$ cat src/rtl/efx_add_pipe_if.sv
// efx_add_pipe_if
//   Handshake and data bundle for the pipelined adder/subtractor.
//   master: producer/consumer side (drives operands and out_ready).
//   slave : the adder itself (drives in_ready and the result).
// Signals:
//   in_valid/in_ready  - input handshake
//   a, b               - operands (WIDTH bits)
//   ci                 - carry-in (add) / borrow-in (sub)
//   sub                - 0 = add, 1 = subtract
//   out_valid/out_ready- output handshake
//   o                  - sum/difference (WIDTH bits)
//   co                 - carry-out (add) / not-borrow (sub)
//   ov                 - two's-complement signed overflow
interface efx_add_pipe_if #(
  parameter int WIDTH = 32
);
  logic             in_valid;
  logic             in_ready;
  logic [WIDTH-1:0] a;
  logic [WIDTH-1:0] b;
  logic             ci;
  logic             sub;
  logic             out_valid;
  logic             out_ready;
  logic [WIDTH-1:0] o;
  logic             co;
  logic             ov;

  modport master (
    output in_valid, a, b, ci, sub, out_ready,
    input  in_ready, out_valid, o, co, ov
  );

  modport slave (
    input  in_valid, a, b, ci, sub, out_ready,
    output in_ready, out_valid, o, co, ov
  );
endinterface

$ cat src/rtl/efx_add_pipe.sv
// efx_add_pipe
//   Pipelined carry-chain adder/subtractor. The WIDTH-bit operation is cut
//   into NSEG = WIDTH/SEG_WIDTH segments; stage k resolves segment k using
//   the carry registered by stage k-1. Each stage register carries a whole
//   transaction (valid, partial result, operands, carry), so the pipeline
//   moves as one shift register gated by a single global advance.
// Ports:
//   clk - clock, rising edge
//   rst - asynchronous, active-high reset
//   bus - efx_add_pipe_if slave (operands, handshake, result)
module efx_add_pipe #(
  parameter int   WIDTH       = 32,
  parameter int   SEG_WIDTH   = 8,
  parameter logic I0_POLARITY = 1'b1,
  parameter logic I1_POLARITY = 1'b1
) (
  input  logic         clk,
  input  logic         rst,
  efx_add_pipe_if.slave bus
);

  localparam int NSEG = WIDTH / SEG_WIDTH;

  generate
    if ((SEG_WIDTH < 1) || (WIDTH % SEG_WIDTH != 0)) begin : g_bad_width
      $error("efx_add_pipe: WIDTH must be a positive multiple of SEG_WIDTH");
    end
    if ($bits(bus.a) != WIDTH) begin : g_bad_if_width
      $error("efx_add_pipe: interface WIDTH does not match module WIDTH");
    end
  endgenerate

  // Stage registers (index NSEG-1 is the output stage)
  logic [NSEG-1:0]  v_q;
  logic [NSEG-1:0]  c_q;
  logic [WIDTH-1:0] a_q [NSEG];
  logic [WIDTH-1:0] b_q [NSEG];
  logic [WIDTH-1:0] r_q [NSEG];

  logic [NSEG-1:0]  v_d;
  logic [NSEG-1:0]  c_d;
  logic [WIDTH-1:0] a_d [NSEG];
  logic [WIDTH-1:0] b_d [NSEG];
  logic [WIDTH-1:0] r_d [NSEG];

  logic             en;
  logic [WIDTH-1:0] a_eff;
  logic [WIDTH-1:0] b_pol;
  logic [WIDTH-1:0] b_eff;
  logic             cin_eff;

  // Whole pipe advances together; no bubble collapsing.
  assign en           = bus.out_ready | ~v_q[NSEG-1];
  assign bus.in_ready = en;

  // Operand conditioning: polarity first, then subtract inversion.
  assign a_eff   = I0_POLARITY ? bus.a : ~bus.a;
  assign b_pol   = I1_POLARITY ? bus.b : ~bus.b;
  assign b_eff   = bus.sub ? ~b_pol : b_pol;
  assign cin_eff = bus.ci ^ bus.sub;

  // Adds segment k of the operands with carry c_src and merges the segment
  // sum into the partial result. Returns {carry_out, merged_result}.
  function automatic logic [WIDTH:0] seg_add(
    input logic [WIDTH-1:0] a_src,
    input logic [WIDTH-1:0] b_src,
    input logic [WIDTH-1:0] r_src,
    input logic             c_src,
    input int               k
  );
    logic [SEG_WIDTH:0] s;
    logic [WIDTH-1:0]   r;
    s = {1'b0, a_src[k*SEG_WIDTH +: SEG_WIDTH]}
      + {1'b0, b_src[k*SEG_WIDTH +: SEG_WIDTH]}
      + {{SEG_WIDTH{1'b0}}, c_src};
    r = r_src;
    r[k*SEG_WIDTH +: SEG_WIDTH] = s[SEG_WIDTH-1:0];
    return {s[SEG_WIDTH], r};
  endfunction

  always_comb begin
    v_d = '0;
    c_d = '0;

    v_d[0]           = bus.in_valid;
    a_d[0]           = a_eff;
    b_d[0]           = b_eff;
    {c_d[0], r_d[0]} = seg_add(a_eff, b_eff, '0, cin_eff, 0);

    for (int k = 1; k < NSEG; k++) begin
      v_d[k]           = v_q[k-1];
      a_d[k]           = a_q[k-1];
      b_d[k]           = b_q[k-1];
      {c_d[k], r_d[k]} = seg_add(a_q[k-1], b_q[k-1], r_q[k-1], c_q[k-1], k);
    end
  end

  always_ff @(posedge clk or posedge rst) begin
    if (rst) begin
      v_q <= '0;
      c_q <= '0;
      for (int k = 0; k < NSEG; k++) begin
        a_q[k] <= '0;
        b_q[k] <= '0;
        r_q[k] <= '0;
      end
    end else if (en) begin
      v_q <= v_d;
      c_q <= c_d;
      for (int k = 0; k < NSEG; k++) begin
        a_q[k] <= a_d[k];
        b_q[k] <= b_d[k];
        r_q[k] <= r_d[k];
      end
    end
  end

  assign bus.out_valid = v_q[NSEG-1];
  assign bus.o         = r_q[NSEG-1];
  assign bus.co        = c_q[NSEG-1];

  // Carry into the MSB is a^b^sum at that bit; XOR with carry-out gives
  // signed overflow without keeping a separate register for it.
  assign bus.ov = a_q[NSEG-1][WIDTH-1] ^ b_q[NSEG-1][WIDTH-1]
                ^ r_q[NSEG-1][WIDTH-1] ^ c_q[NSEG-1];

endmodule

$ cat src/flat_wrapper.sv
// flat-port wrapper written by rule: the top's interface ports become plain ports
module efx_add_pipe_flat 
#(
  parameter int   WIDTH       = 32,
  parameter int   SEG_WIDTH   = 8,
  parameter logic I0_POLARITY = 1'b1,
  parameter logic I1_POLARITY = 1'b1
)
  (clk, rst, bus_in_valid, bus_a, bus_b, bus_ci, bus_sub, bus_out_ready, bus_in_ready, bus_out_valid, bus_o, bus_co, bus_ov);
  efx_add_pipe_if #(.WIDTH(WIDTH)) bus_i ();
  input  logic clk;
  input  logic rst;
  input wire logic [$bits(bus_i.in_valid)-1:0] bus_in_valid;
  input wire logic [$bits(bus_i.a)-1:0] bus_a;
  input wire logic [$bits(bus_i.b)-1:0] bus_b;
  input wire logic [$bits(bus_i.ci)-1:0] bus_ci;
  input wire logic [$bits(bus_i.sub)-1:0] bus_sub;
  input wire logic [$bits(bus_i.out_ready)-1:0] bus_out_ready;
  output wire logic [$bits(bus_i.in_ready)-1:0] bus_in_ready;
  output wire logic [$bits(bus_i.out_valid)-1:0] bus_out_valid;
  output wire logic [$bits(bus_i.o)-1:0] bus_o;
  output wire logic [$bits(bus_i.co)-1:0] bus_co;
  output wire logic [$bits(bus_i.ov)-1:0] bus_ov;
  assign bus_i.in_valid = bus_in_valid;
  assign bus_i.a = bus_a;
  assign bus_i.b = bus_b;
  assign bus_i.ci = bus_ci;
  assign bus_i.sub = bus_sub;
  assign bus_i.out_ready = bus_out_ready;
  assign bus_in_ready = bus_i.in_ready;
  assign bus_out_valid = bus_i.out_valid;
  assign bus_o = bus_i.o;
  assign bus_co = bus_i.co;
  assign bus_ov = bus_i.ov;
  efx_add_pipe #(.WIDTH(WIDTH), .SEG_WIDTH(SEG_WIDTH), .I0_POLARITY(I0_POLARITY), .I1_POLARITY(I1_POLARITY)) u_core (.clk(clk), .rst(rst), .bus(bus_i));
endmodule
$ cat config.mk
export PLATFORM = ihp-sg13g2
export DESIGN_NAME = efx_add_pipe_flat
export DESIGN_NICKNAME = d
export VERILOG_FILES = /design/src/rtl/efx_add_pipe_if.sv /design/src/rtl/efx_add_pipe.sv /design/src/flat_wrapper.sv
export SDC_FILE = /design/constraint.sdc
export NUM_CORES = 1
export LEC_CHECK = 0
export ABC_AREA = 1
export BUFFER_PORTS_ARGS = -buffer_cell sg13g2_buf_2
export CORE_MARGIN = 24
export CORE_UTILIZATION = 30
export DETAILED_ROUTE_END_ITERATION = 7
export PLACE_DENSITY = 0.55
export SYNTH_ARGS = -nofsm -noshare
export SYNTH_HDL_FRONTEND = slang
export SYNTH_SLANG_ARGS = --single-unit
$ cat constraint.sdc
create_clock -name clk -period 5.4 [get_ports clk]
set_input_delay 1.08 -clock clk [delete_from_list [all_inputs] [get_ports clk]]
set_output_delay 1.08 -clock clk [all_outputs]
set_load 0.01 [all_outputs]
# Yosys cells after proc, flatten, opt, wreduce, memory -nomap -nowiden

Index checks and enable logic that the tools add are counted.

Memory bits (writable): 0
Memories kept: 0
Register bits: 344
ROM bits: 0
Input port bits: 70
Latch bits: 0

Div/mod/pow operators: 0
Mux-type cells: 1
Order comparisons: 0
Add/subtract/negate cells: 8
Shifts and indexed selects: 0
Equal/unequal tests: 0
Multipliers: 0
Reductions and logical operators: 0
Bitwise gates (word level): 7

Operator list:

| operator    | count |
|---|---|
| $add 8x8->9 | 4 |
| $add 9x1->9 | 4 |
| $mux 32     | 1 |
| $not 32->32 | 1 |
| $xor 1x1->1 | 4 |
| $not 1->1   | 1 |
| $or 1x1->1  | 1 |

# Longest topological paths before layout

Gate-level depths: netlist (run 1).

Depth in word-level cells: 4
Mapped depth: 19
Mapped depth without buffers: 19

# Least setup slack after synthesis (run 1)

OpenSTA, ideal clock, no wires.

Path kind: input-to-output
From: in bus_out_ready
To: out bus_in_ready
Path slack: 2.772 ns
Stages on the path: 5
Arrival time: 1.548 ns
Path through: nor2b_1 buf_1 inv_1 buf_1 buf_1

Word-level cells in the longest chain between the ends: 1

Ends and longest elaborated chain:

| element         | line               | source |
|---|---|---|
| start, declared | flat_wrapper.sv:18 | `input wire logic [$bits(bus_i.out_ready)-1:0] bus_out_ready;` |
| $or 1x1->1      | efx_add_pipe.sv:53 | `assign en = bus.out_ready \| ~v_q[NSEG-1];` |
| end, declared   | flat_wrapper.sv:19 | `output wire logic [$bits(bus_i.in_ready)-1:0] bus_in_ready;` |

Every way passes these cells.

# Final worst setup path (run 1)

Ends and elaborated chain as after synthesis.

==> results.cfg, run 1 <==
[worst_hold_path]
worstHoldPathType = flop to flop
hp-start = u_core.b_d[85]$_DFFE_PP0P_

[cts]
cts_setup_buffers = 0
cts_hold_buf = 0
clockRootBuffer = buf_8
clk_latency_ns = 0.37
cts_tree = built
cts_buffer_depth = 3
cts_resized = 0
clk_pin_slew_worst_paths_ns = 0.03
cts_buffers = 49
clock_sinks = 186
cts-htree-levels = 5

[detailed_routing]
ant_nets = 0
drt-initial-drc-count = 171
routed_wl_mm = 25.2
avgRoutedWirePerCell_um = 26.3
drc_errors = 0
drt_first_pass_iters = 4
vias = 5326
detail_route.vias_per_cell = 5.57

[sta]
hold_viol = 0
drv_fanout = 1
rsz0062_at_grt = false
slew_viol_final = 0
clock_skew_ns = 0.00525
finalSetupTns_ns = 0
layout_setup_ws_ns = 2.34
max_freq_mhz = 327
fin_crit_ns = 3.06
slew_headroom_pct = 86.9
setup_violations = 0
period_share_pct = 56.6
worst_pin_slew_ns = 0.329

[worst_setup_path]
crit_path_frequent_cell = buf_2
worst_path_max_delay_cell = nor2b_1
worstReg2RegStart = u_core.v_q[3]$_DFFE_PP0P_
cp_max_fo = 8
worst_setup_path_start_kind = primary input
crit_chain = buf_2 -> nor2b_1 -> inv_1 -> buf_1 -> buf_2
end_kind = output port
cp_data_arrival_time_ns = 1.98
crit_path_max_incr_delay_ns = 0.26
critical_path_class = primary input to output port
required_ns = 4.32
crit_start = bus_out_ready

[cells_and_area]
area_growth_pct = 18.4
fin_util_pct = 36.4
nFillCells = 3063
drive_above_1_share_pct = 20.4
antenna_cells = 0
final_cell_area_um2 = 17900
fin_nets = 1023

[status]
status = finished with violations
violations = max-fanout violations

[job]
cap_viol_max_count = 0

[power]
pwr_density_cell_nw_per_um2 = 299
p_clk_share_pct = 24.6
seqPwrFrac_pct = 53.6
peakVddDrop_v = 0.00696
p_total_mw = 5.35
power_frac_comb_pct = 21.8
switching_power_mw = 1.22
switching_share_pct = 22.8
p_leak_nw = 2070
p_int_mw = 4.13

[placed_design]
hpwl_mm = 19.5
portBuffers = 105
place_area_um2 = 16300
dp_slack_ns = 2.30
gp_congestion = 0.496

[synth]
syn_area_um2 = 15100
seq_area_frac_synth_pct = 60.4
synth_compound_area_share_pct = 6.61
synth_nets = 824
synth.avg_cell_area_um2 = 20.0
synth-simple-area-share_pct = 12.1
synth_mux_area_share_pct = 9.50
netlist_instances = 754
synth.distinct_cells = 20
yosys_warnings = 1
synth_comb_area_leader = simple AND/OR/NAND/NOR gates
ys_seq_elements = 186
synthXorXnorAreaFrac_pct = 7.98

[floorplan]
die_x_um = 272
dieArea_um2 = 74100
rows = 58
tapCellCount = 0
start_util_pct = 30.7
fp.coreArea_um2 = 49100
ios = 106
die_h_um = 272

[grt]
grt_pass1_wl_mm = 39.5
grt_max_degree = 17
overflow = 0
grt_pass1_vias = 5900
grt_antenna_before_repair = 0
grt_usage_pct = 4.63
[power by group through the flow]
stage	Sequential, mW	Clock (mW)	Combinational, mW
2_1_floorplan	2.87	0	0.852
3_3_place_gp	2.88	0	1.18
3_5_place_dp	2.89	0	1.20
4_1_cts	2.88	1.34	1.20
5_1_grt	2.92	1.40	1.33
6_report	2.87	1.32	1.17
[metal layers]
layer	share of wire, %	wire length, um	GRT usage (%)
Metal2	53	13300	11.0
Metal3	46	11700	7.86
Metal4	0.85	213	0
Metal5	0	0	0
[final timing paths]
check	end	slack, ns	cells after the start
setup / recovery	bus_in_ready	2.34	5
max in group asynchronous	u_core.bus.o[31]$_DFFE_PP0P_	3.14	7
setup reg to reg	u_core.b_d[59]$_DFFE_PP0P_	3.53	7
hold reg to reg	u_core.b_d[85]$_DFFE_PP0P_	0.29	2
min in group asynchronous	u_core.b_d[53]$_DFFE_PP0P_	1.19	3
hold / removal	u_core.b_d[85]$_DFFE_PP0P_	0.29	2
[worst max-delay path, delay by kind of cell]
family	cells	cell delay [ns]
buffers and inverters	4	0.64
AND/OR/NAND/NOR	1	0.26
[through the flow]
| stage | std cells | hold slack, ns |
|---|---|---|
| global route | 957 | 0.302 |
| detailed placement | 902 | 0.280 |
| CTS | 957 | 0.289 |
| floorplan | 754 | 0.266 |
| finish | 957 | 0.285 |
| global placement | 902 | 0.277 |
[placed cells by master, fill, tap and decap left out]
cell type,synthesis,layout
nand2_1,105,105
mux2_1,79,79
a21o_1,1,1
nor2_1,51,51
nand3_1,5,5
buf_16,0,16
buf_1,33,80
o21ai_1,67,67
nand3b_1,13,13
nand2b_1,2,2
a21oi_1,40,40
a21oi_2,1,1
buf_2,3,105
xor2_1,38,38
nor2_2,1,1
nor2b_1,4,4
dfrbpq_1,186,186
xnor2_1,45,45
buf_8,1,33
nand2_2,39,39
inv_1,40,46
[cell usage after synthesis]
cell / count / share of area (%)
inv_1: 40 / 1.4
dfrbpq_1: 186 / 60
nand2_1: 105 / 5.1
nor2_1: 51 / 2.5
nand3_1: 5 / 0.30
a21oi_2: 1 / 0.096
buf_8: 1 / 0.16
buf_1: 33 / 1.6
nand2b_1: 2 / 0.12
xor2_1: 38 / 3.7
nand2_2: 39 / 2.8
a21o_1: 1 / 0.084
a21oi_1: 40 / 2.4
nor2_2: 1 / 0.072
o21ai_1: 67 / 4.0
nand3b_1: 13 / 1.1
buf_2: 3 / 0.18
xnor2_1: 45 / 4.3
mux2_1: 79 / 9.5
nor2b_1: 4 / 0.24
[state kept, by name, summed over array words and instances (netlist names)]
register	count
u_core.a_d	48
u_core.a_q	1
u_core.b_d	48
u_core.b_q	1
u_core.bus.o	32
u_core.c_q	4
u_core.r_d	48
u_core.v_q	4
[kinds of logic (layout without fill, tap and decap cells)]
logic type / count (synthesis) / in the layout
flops: 186 / 186
xor+xnor: 83 / 83
buf+inv: 77 / 280
simple gates: 220 / 220
compound gates: 109 / 109
mux: 79 / 79
[area by class of cell]
| class | instances | area (um2) | area share (%) |
|---|---|---|---|
| inverter | 40 | 218 | 1.22 |
| sequential | 186 | 9110 | 51.0 |
| clock buffer | 49 | 1500 | 8.42 |
| multi-input combinational | 491 | 5470 | 30.6 |
| clock inverter | 6 | 32.7 | 0.183 |
| timing repair buffer | 185 | 1530 | 8.58 |
(Power assumes the default switching activity.)
==> inputs of run 2 (changes only) <==
Settings changed: PLACE_DENSITY 0.55 to 0.57.
Clock period 5.4 ns to 2.5 ns, I/O delays scaled along.
==> results.cfg, run 2 (same netlist as run 1, synthesis figures left out) <==
[status]
status = finished with violations
violations = max-fanout violations

[cts]
cts_hold_buf = 0
cts-htree-levels = 5
cts_tree = built
cts_buffer_depth = 3
cts_setup_buffers = 0
cts_buffers = 49
clock_sinks = 186
clk_pin_slew_worst_paths_ns = 0.03
clk_latency_ns = 0.37
cts_resized = 0
clockRootBuffer = buf_8

[grt]
overflow = 0
grt_pass1_vias = 5878
grt_max_degree = 17
grt_pass1_wl_mm = 39.2
grt_antenna_before_repair = 0
grt_usage_pct = 4.63

[worst_setup_path]
worst_setup_path_start_kind = flop
critical_path_class = flop to output port
end_kind = output port
crit_path_max_incr_delay_ns = 0.34
crit_chain = nor2b_1 -> inv_1 -> buf_2
cp_data_arrival_time_ns = 1.37
required_ns = 2.00
worst_path_max_delay_cell = inv_1
r2r_cells = 18
cp_max_fo = 8

[floorplan]
die_x_um = 272
die_h_um = 272
rows = 58
tapCellCount = 0
start_util_pct = 30.7
ios = 106
fp.coreArea_um2 = 49100
dieArea_um2 = 74100

[sta]
finalSetupTns_ns = 0
slew_headroom_pct = 85.7
hold_slack_ns = 0.286
period_share_pct = 74.9
slew_viol_final = 0
drv_fanout = 1
clock_skew_ns = 0.00352
max_freq_mhz = 534
layout_setup_ws_ns = 0.629
worst_pin_slew_ns = 0.358
fin_crit_ns = 1.87
setup_violations = 0
rsz0062_at_grt = false
hold_viol = 0

[placed_design]
gp_congestion = 0.485
place_area_um2 = 16500
dp_slack_ns = 0.513
portBuffers = 105
hpwl_mm = 19.7

[cells_and_area]
mostFrequentLayoutCells = dfrbpq_1, buf_2, nand2_1
area_growth_pct = 19.2
drive_above_1_share_pct = 21.1
nFillCells = 3072
antenna_cells = 0
final_common_cell = dfrbpq_1
fin_nets = 1033
final_cell_area_um2 = 18000

[detailed_routing]
drt-initial-drc-count = 162
avgRoutedWirePerCell_um = 26.0
ant_nets = 0
drc_errors = 0
drt_first_pass_iters = 4
routed_wl_mm = 25.1
vias = 5313
detail_route.vias_per_cell = 5.49

[job]
cap_viol_max_count = 0

[worst_hold_path]
worstHoldPathType = flop to flop
hold_path_depth = 2

[power]
peakVddDrop_v = 0.0108
pwr_density_cell_nw_per_um2 = 642
p_leak_nw = 2060
-- run 2: changes by cell type in the layout (fill, tap and decap cells not counted), sizes merged --
cell	before	now
buf	234	244
-- run 2: per-stage QoR --
stage,utilization (%),std cells,power (mW)
2_1_floorplan,-,754,8.01
3_3_place_gp,33.5,912,8.78
3_5_place_dp,33.5,912,8.83
4_1_cts,36.6,967,11.7
5_1_grt,36.6,967,12.2
6_report,36.6,967,11.6
-- run 2: report_power, final --
group	internal [mW]	total [mW]	switching, mW
clock	1.90	2.82	0.916
sequential	5.75	6.18	0.435
combinational	1.29	2.55	1.26
total	8.94	11.6	2.61
-- run 2: per-layer routing --
| metal | track usage, % | vias to the layer above | wire length, um |
|---|---|---|---|
| Metal1 | - | 3036 | - |
| Metal2 | 11.0 | 2262 | 13700 |
| Metal3 | 7.77 | 15 | 11400 |
| Metal4 | 0 | 0 | 66 |
| Metal5 | 0 | - | 0 |
-- run 2: final timing paths --
check                                           startpoint                            to  slack [ns]
worst min register to register  u_core.b_d[83]$_DFFE_PP0P_    u_core.b_d[83]$_DFFE_PP0P_        0.29
worst max register to register  u_core.b_d[24]$_DFFE_PP0P_  u_core.bus.o[31]$_DFFE_PP0P_        0.93
worst min-delay path            u_core.b_d[83]$_DFFE_PP0P_    u_core.b_d[83]$_DFFE_PP0P_        0.29
min in group asynchronous                              rst    u_core.a_d[25]$_DFFE_PP0P_        0.43
max in group asynchronous                              rst    u_core.a_d[60]$_DFFE_PP0P_        1.35
worst max-delay path             u_core.v_q[3]$_DFFE_PP0P_                  bus_in_ready        0.63
-- run 2: layout make-up --
type / instances / area [um2] / area share (%)
multi-input combinational: 491 / 5470 / 30.4
inverter: 40 / 220 / 1.22
sequential: 186 / 9110 / 50.6
timing repair buffer: 195 / 1650 / 9.20
clock inverter: 6 / 32.7 / 0.182
clock buffer: 49 / 1500 / 8.36
-- run 2: worst max-delay path, delay by kind of cell, from the launching register on --
kind	cells	cell delay [ns]
buffers and inverters	2	0.50
DFF	1	0.18
and+or+nand+nor	1	0.32
==> inputs of run 3 (changes only) <==
Settings changed: ABC_AREA 1 to 0, PLACE_DENSITY 0.57 to 0.55.
Clock period 2.5 ns to 1.9 ns, I/O delays scaled along.
==> results.cfg, run 3 <==
[status]
status = finished with violations
violations = max-fanout violations

[worst_setup_path]
cp_max_fo = 6
critical_path_class = primary input to flop
crit_chain = buf_2 -> a21oi_2 -> o21ai_1 -> a21oi_1 -> o21ai_1 -> nor3_1 -> or4_1 -> o21ai_1 -> o21ai_1 -> a221oi_1
crit_path_max_incr_delay_ns = 0.30
r2r_cells = 9
end_kind = flop
worst_setup_path_start_kind = primary input
worst_path_max_delay_cell = or4_1
cp_data_arrival_time_ns = 1.85
crit_path_frequent_cell = o21ai_1
path_buf_inv = 1
path_depth = 10
required_ns = 2.14
cp_top_family = compound AO/OA/AOI/OAI gates

[grt]
grt_antenna_before_repair = 0
grt_usage_pct = 4.83
overflow = 0
grt_max_degree = 17
grt_pass1_vias = 6181
grt_pass1_wl_mm = 42.8

[placed_design]
gp_congestion = 0.503
dp_slack_ns = -0.0698
hpwl_mm = 21.3
portBuffers = 105

[sta]
rsz0062_at_grt = false
period_share_pct = 85.0
setup_violations = 0
drv_fanout = 1
fin_crit_ns = 1.61
worst_pin_slew_ns = 0.264
slew_viol_final = 0
finalSetupTns_ns = 0
hold_viol = 0
slew_headroom_pct = 89.5
layout_setup_ws_ns = 0.285
max_freq_mhz = 619
clock_skew_ns = 0.0175

[detailed_routing]
avgRoutedWirePerCell_um = 28.5
detail_route.vias_per_cell = 6.03
vias = 5906
drt-initial-drc-count = 268
drt_first_pass_iters = 4
routed_wl_mm = 27.9
metal4_length_um = 235
ant_nets = 0
metal2_length_mm = 14.8
metal3WireLength_mm = 12.8
drc_errors = 0

[floorplan]
dieArea_um2 = 76800
rows = 59
start_util_pct = 30.9
ios = 106
fp.coreArea_um2 = 51100
die_h_um = 277
die_x_um = 277
tapCellCount = 0

[cts]
cts_tree = built
cts_hold_buf = 0
clk_pin_slew_worst_paths_ns = 0.03
cts_buffer_depth = 3
cts-htree-levels = 5
cts_buffers = 49
clockRootBuffer = buf_8
clock_sinks = 186
clk_latency_ns = 0.38

[power]
peakVddDrop_v = 0.00996
p_total_mw = 15.7
p_leak_nw = 2150
pwr_density_cell_nw_per_um2 = 840

[synth]
yosys.area.top_type = dfrbpq_1
synthTopCellsByArea = dfrbpq_1, mux2_1, xnor2_1
synth_nets = 832
seq_area_frac_synth_pct = 57.8
synth.distinct_cells = 30
synth_most_common_cell = dfrbpq_1
ys_seq_elements = 186
synth_top_area_share_pct = 57.8
yosys_warnings = 1
synthFlopType = dfrbpq_1
syn_area_um2 = 15800
synth.avg_cell_area_um2 = 20.7
synth_common_cells = dfrbpq_1, mux2_1, nand2_1
netlist_instances = 762

[cells_and_area]
drive_above_1_share_pct = 18.0
fin_nets = 1045
antenna_cells = 0
final_common_cell = dfrbpq_1
mostFrequentLayoutCells = dfrbpq_1, mux2_1, buf_2
area_growth_pct = 18.9
fin_util_pct = 36.7

[worst_hold_path]
hold_path_depth = 2
worstHoldPathType = primary input to flop

[job]
cap_viol_max_count = 0
==> run 3: layout make-up <==
cell class	count	area, um2
fillers	3161	32300
flip-flops and latches	186	9110
multi-input cells	515	6220
repair buffers	208	1790
clock buffers	49	1500
inverters	15	87.1
clock inverters	6	32.7
==> run 3: path summary, 6_finish.rpt <==
kind                                              end  slack, ns                  startpoint
max in group asynchronous  u_core.b_d[50]$_DFFE_PP0P_       1.10                         rst
min                        u_core.a_d[78]$_DFFE_PP0P_       0.19                   bus_a[14]
min reg2reg                u_core.b_d[31]$_DFFE_PP0P_       0.28  u_core.b_d[63]$_DFFE_PP0P_
min in group asynchronous  u_core.b_d[29]$_DFFE_PP0P_       0.26                         rst
max                         u_core.c_q[0]$_DFFE_PP0P_       0.29                    bus_a[0]
max reg2reg                u_core.r_d[23]$_DFFE_PP0P_       0.29  u_core.a_d[48]$_DFFE_PP0P_
==> run 3: per-stage QoR <==
| stage | hold slack, ns | cells | cell area (um2) |
|---|---|---|---|
| 2_1_floorplan | 0.262 | 762 | 15800 |
| 3_3_place_gp | 0.269 | 924 | 17200 |
| 3_5_place_dp | 0.275 | 924 | 17200 |
| 4_1_cts | 0.165 | 979 | 18700 |
| 5_1_grt | 0.123 | 979 | 18700 |
| 6_report | 0.188 | 979 | 18700 |
==> run 3: layer usage <==
layer   vias to the layer above  part of all wire [%]  track usage [%]
Metal1                     3173                     -                -
Metal2                     2669                    53             11.6
Metal3                       64                    46             8.06
Metal4                        0                  0.84                0
Metal5                        -                     0                0
==> run 3: kinds of logic (layout without fill, tap and decap cells) <==
| group | count (synthesis) | after routing | share of synthesized area [%] |
|---|---|---|---|
| compound gates | 120 | 120 | 7.39 |
| xor+xnor | 93 | 93 | 8.56 |
| buf+inv | 61 | 278 | 2.79 |
| flops | 186 | 186 | 57.8 |
| mux | 120 | 120 | 13.8 |
| simple gates | 182 | 182 | 9.64 |
==> run 3: worst reg2reg max path: cells and delay by family, from the launching register on <==
family,cells,stage delay [ns]
AND/OR/NAND/NOR,1,0.27
AO/OA/AOI/OAI,7,0.89
XOR/XNOR,1,0.13
flip-flops,1,0.20
==> run 3: repair_timing <==
action	in CTS	in global routing
resized for setup	0	1
setup buffers	0	0
endpoints found under the hold margin	0	0
endpoints found under the setup margin	0	1
==> run 3: where the power goes <==
group / switching, mW / internal, mW / total [mW]
registers: 0.731 / 7.65 / 8.38
clock network: 1.24 / 2.51 / 3.75
logic: 1.59 / 2.02 / 3.61
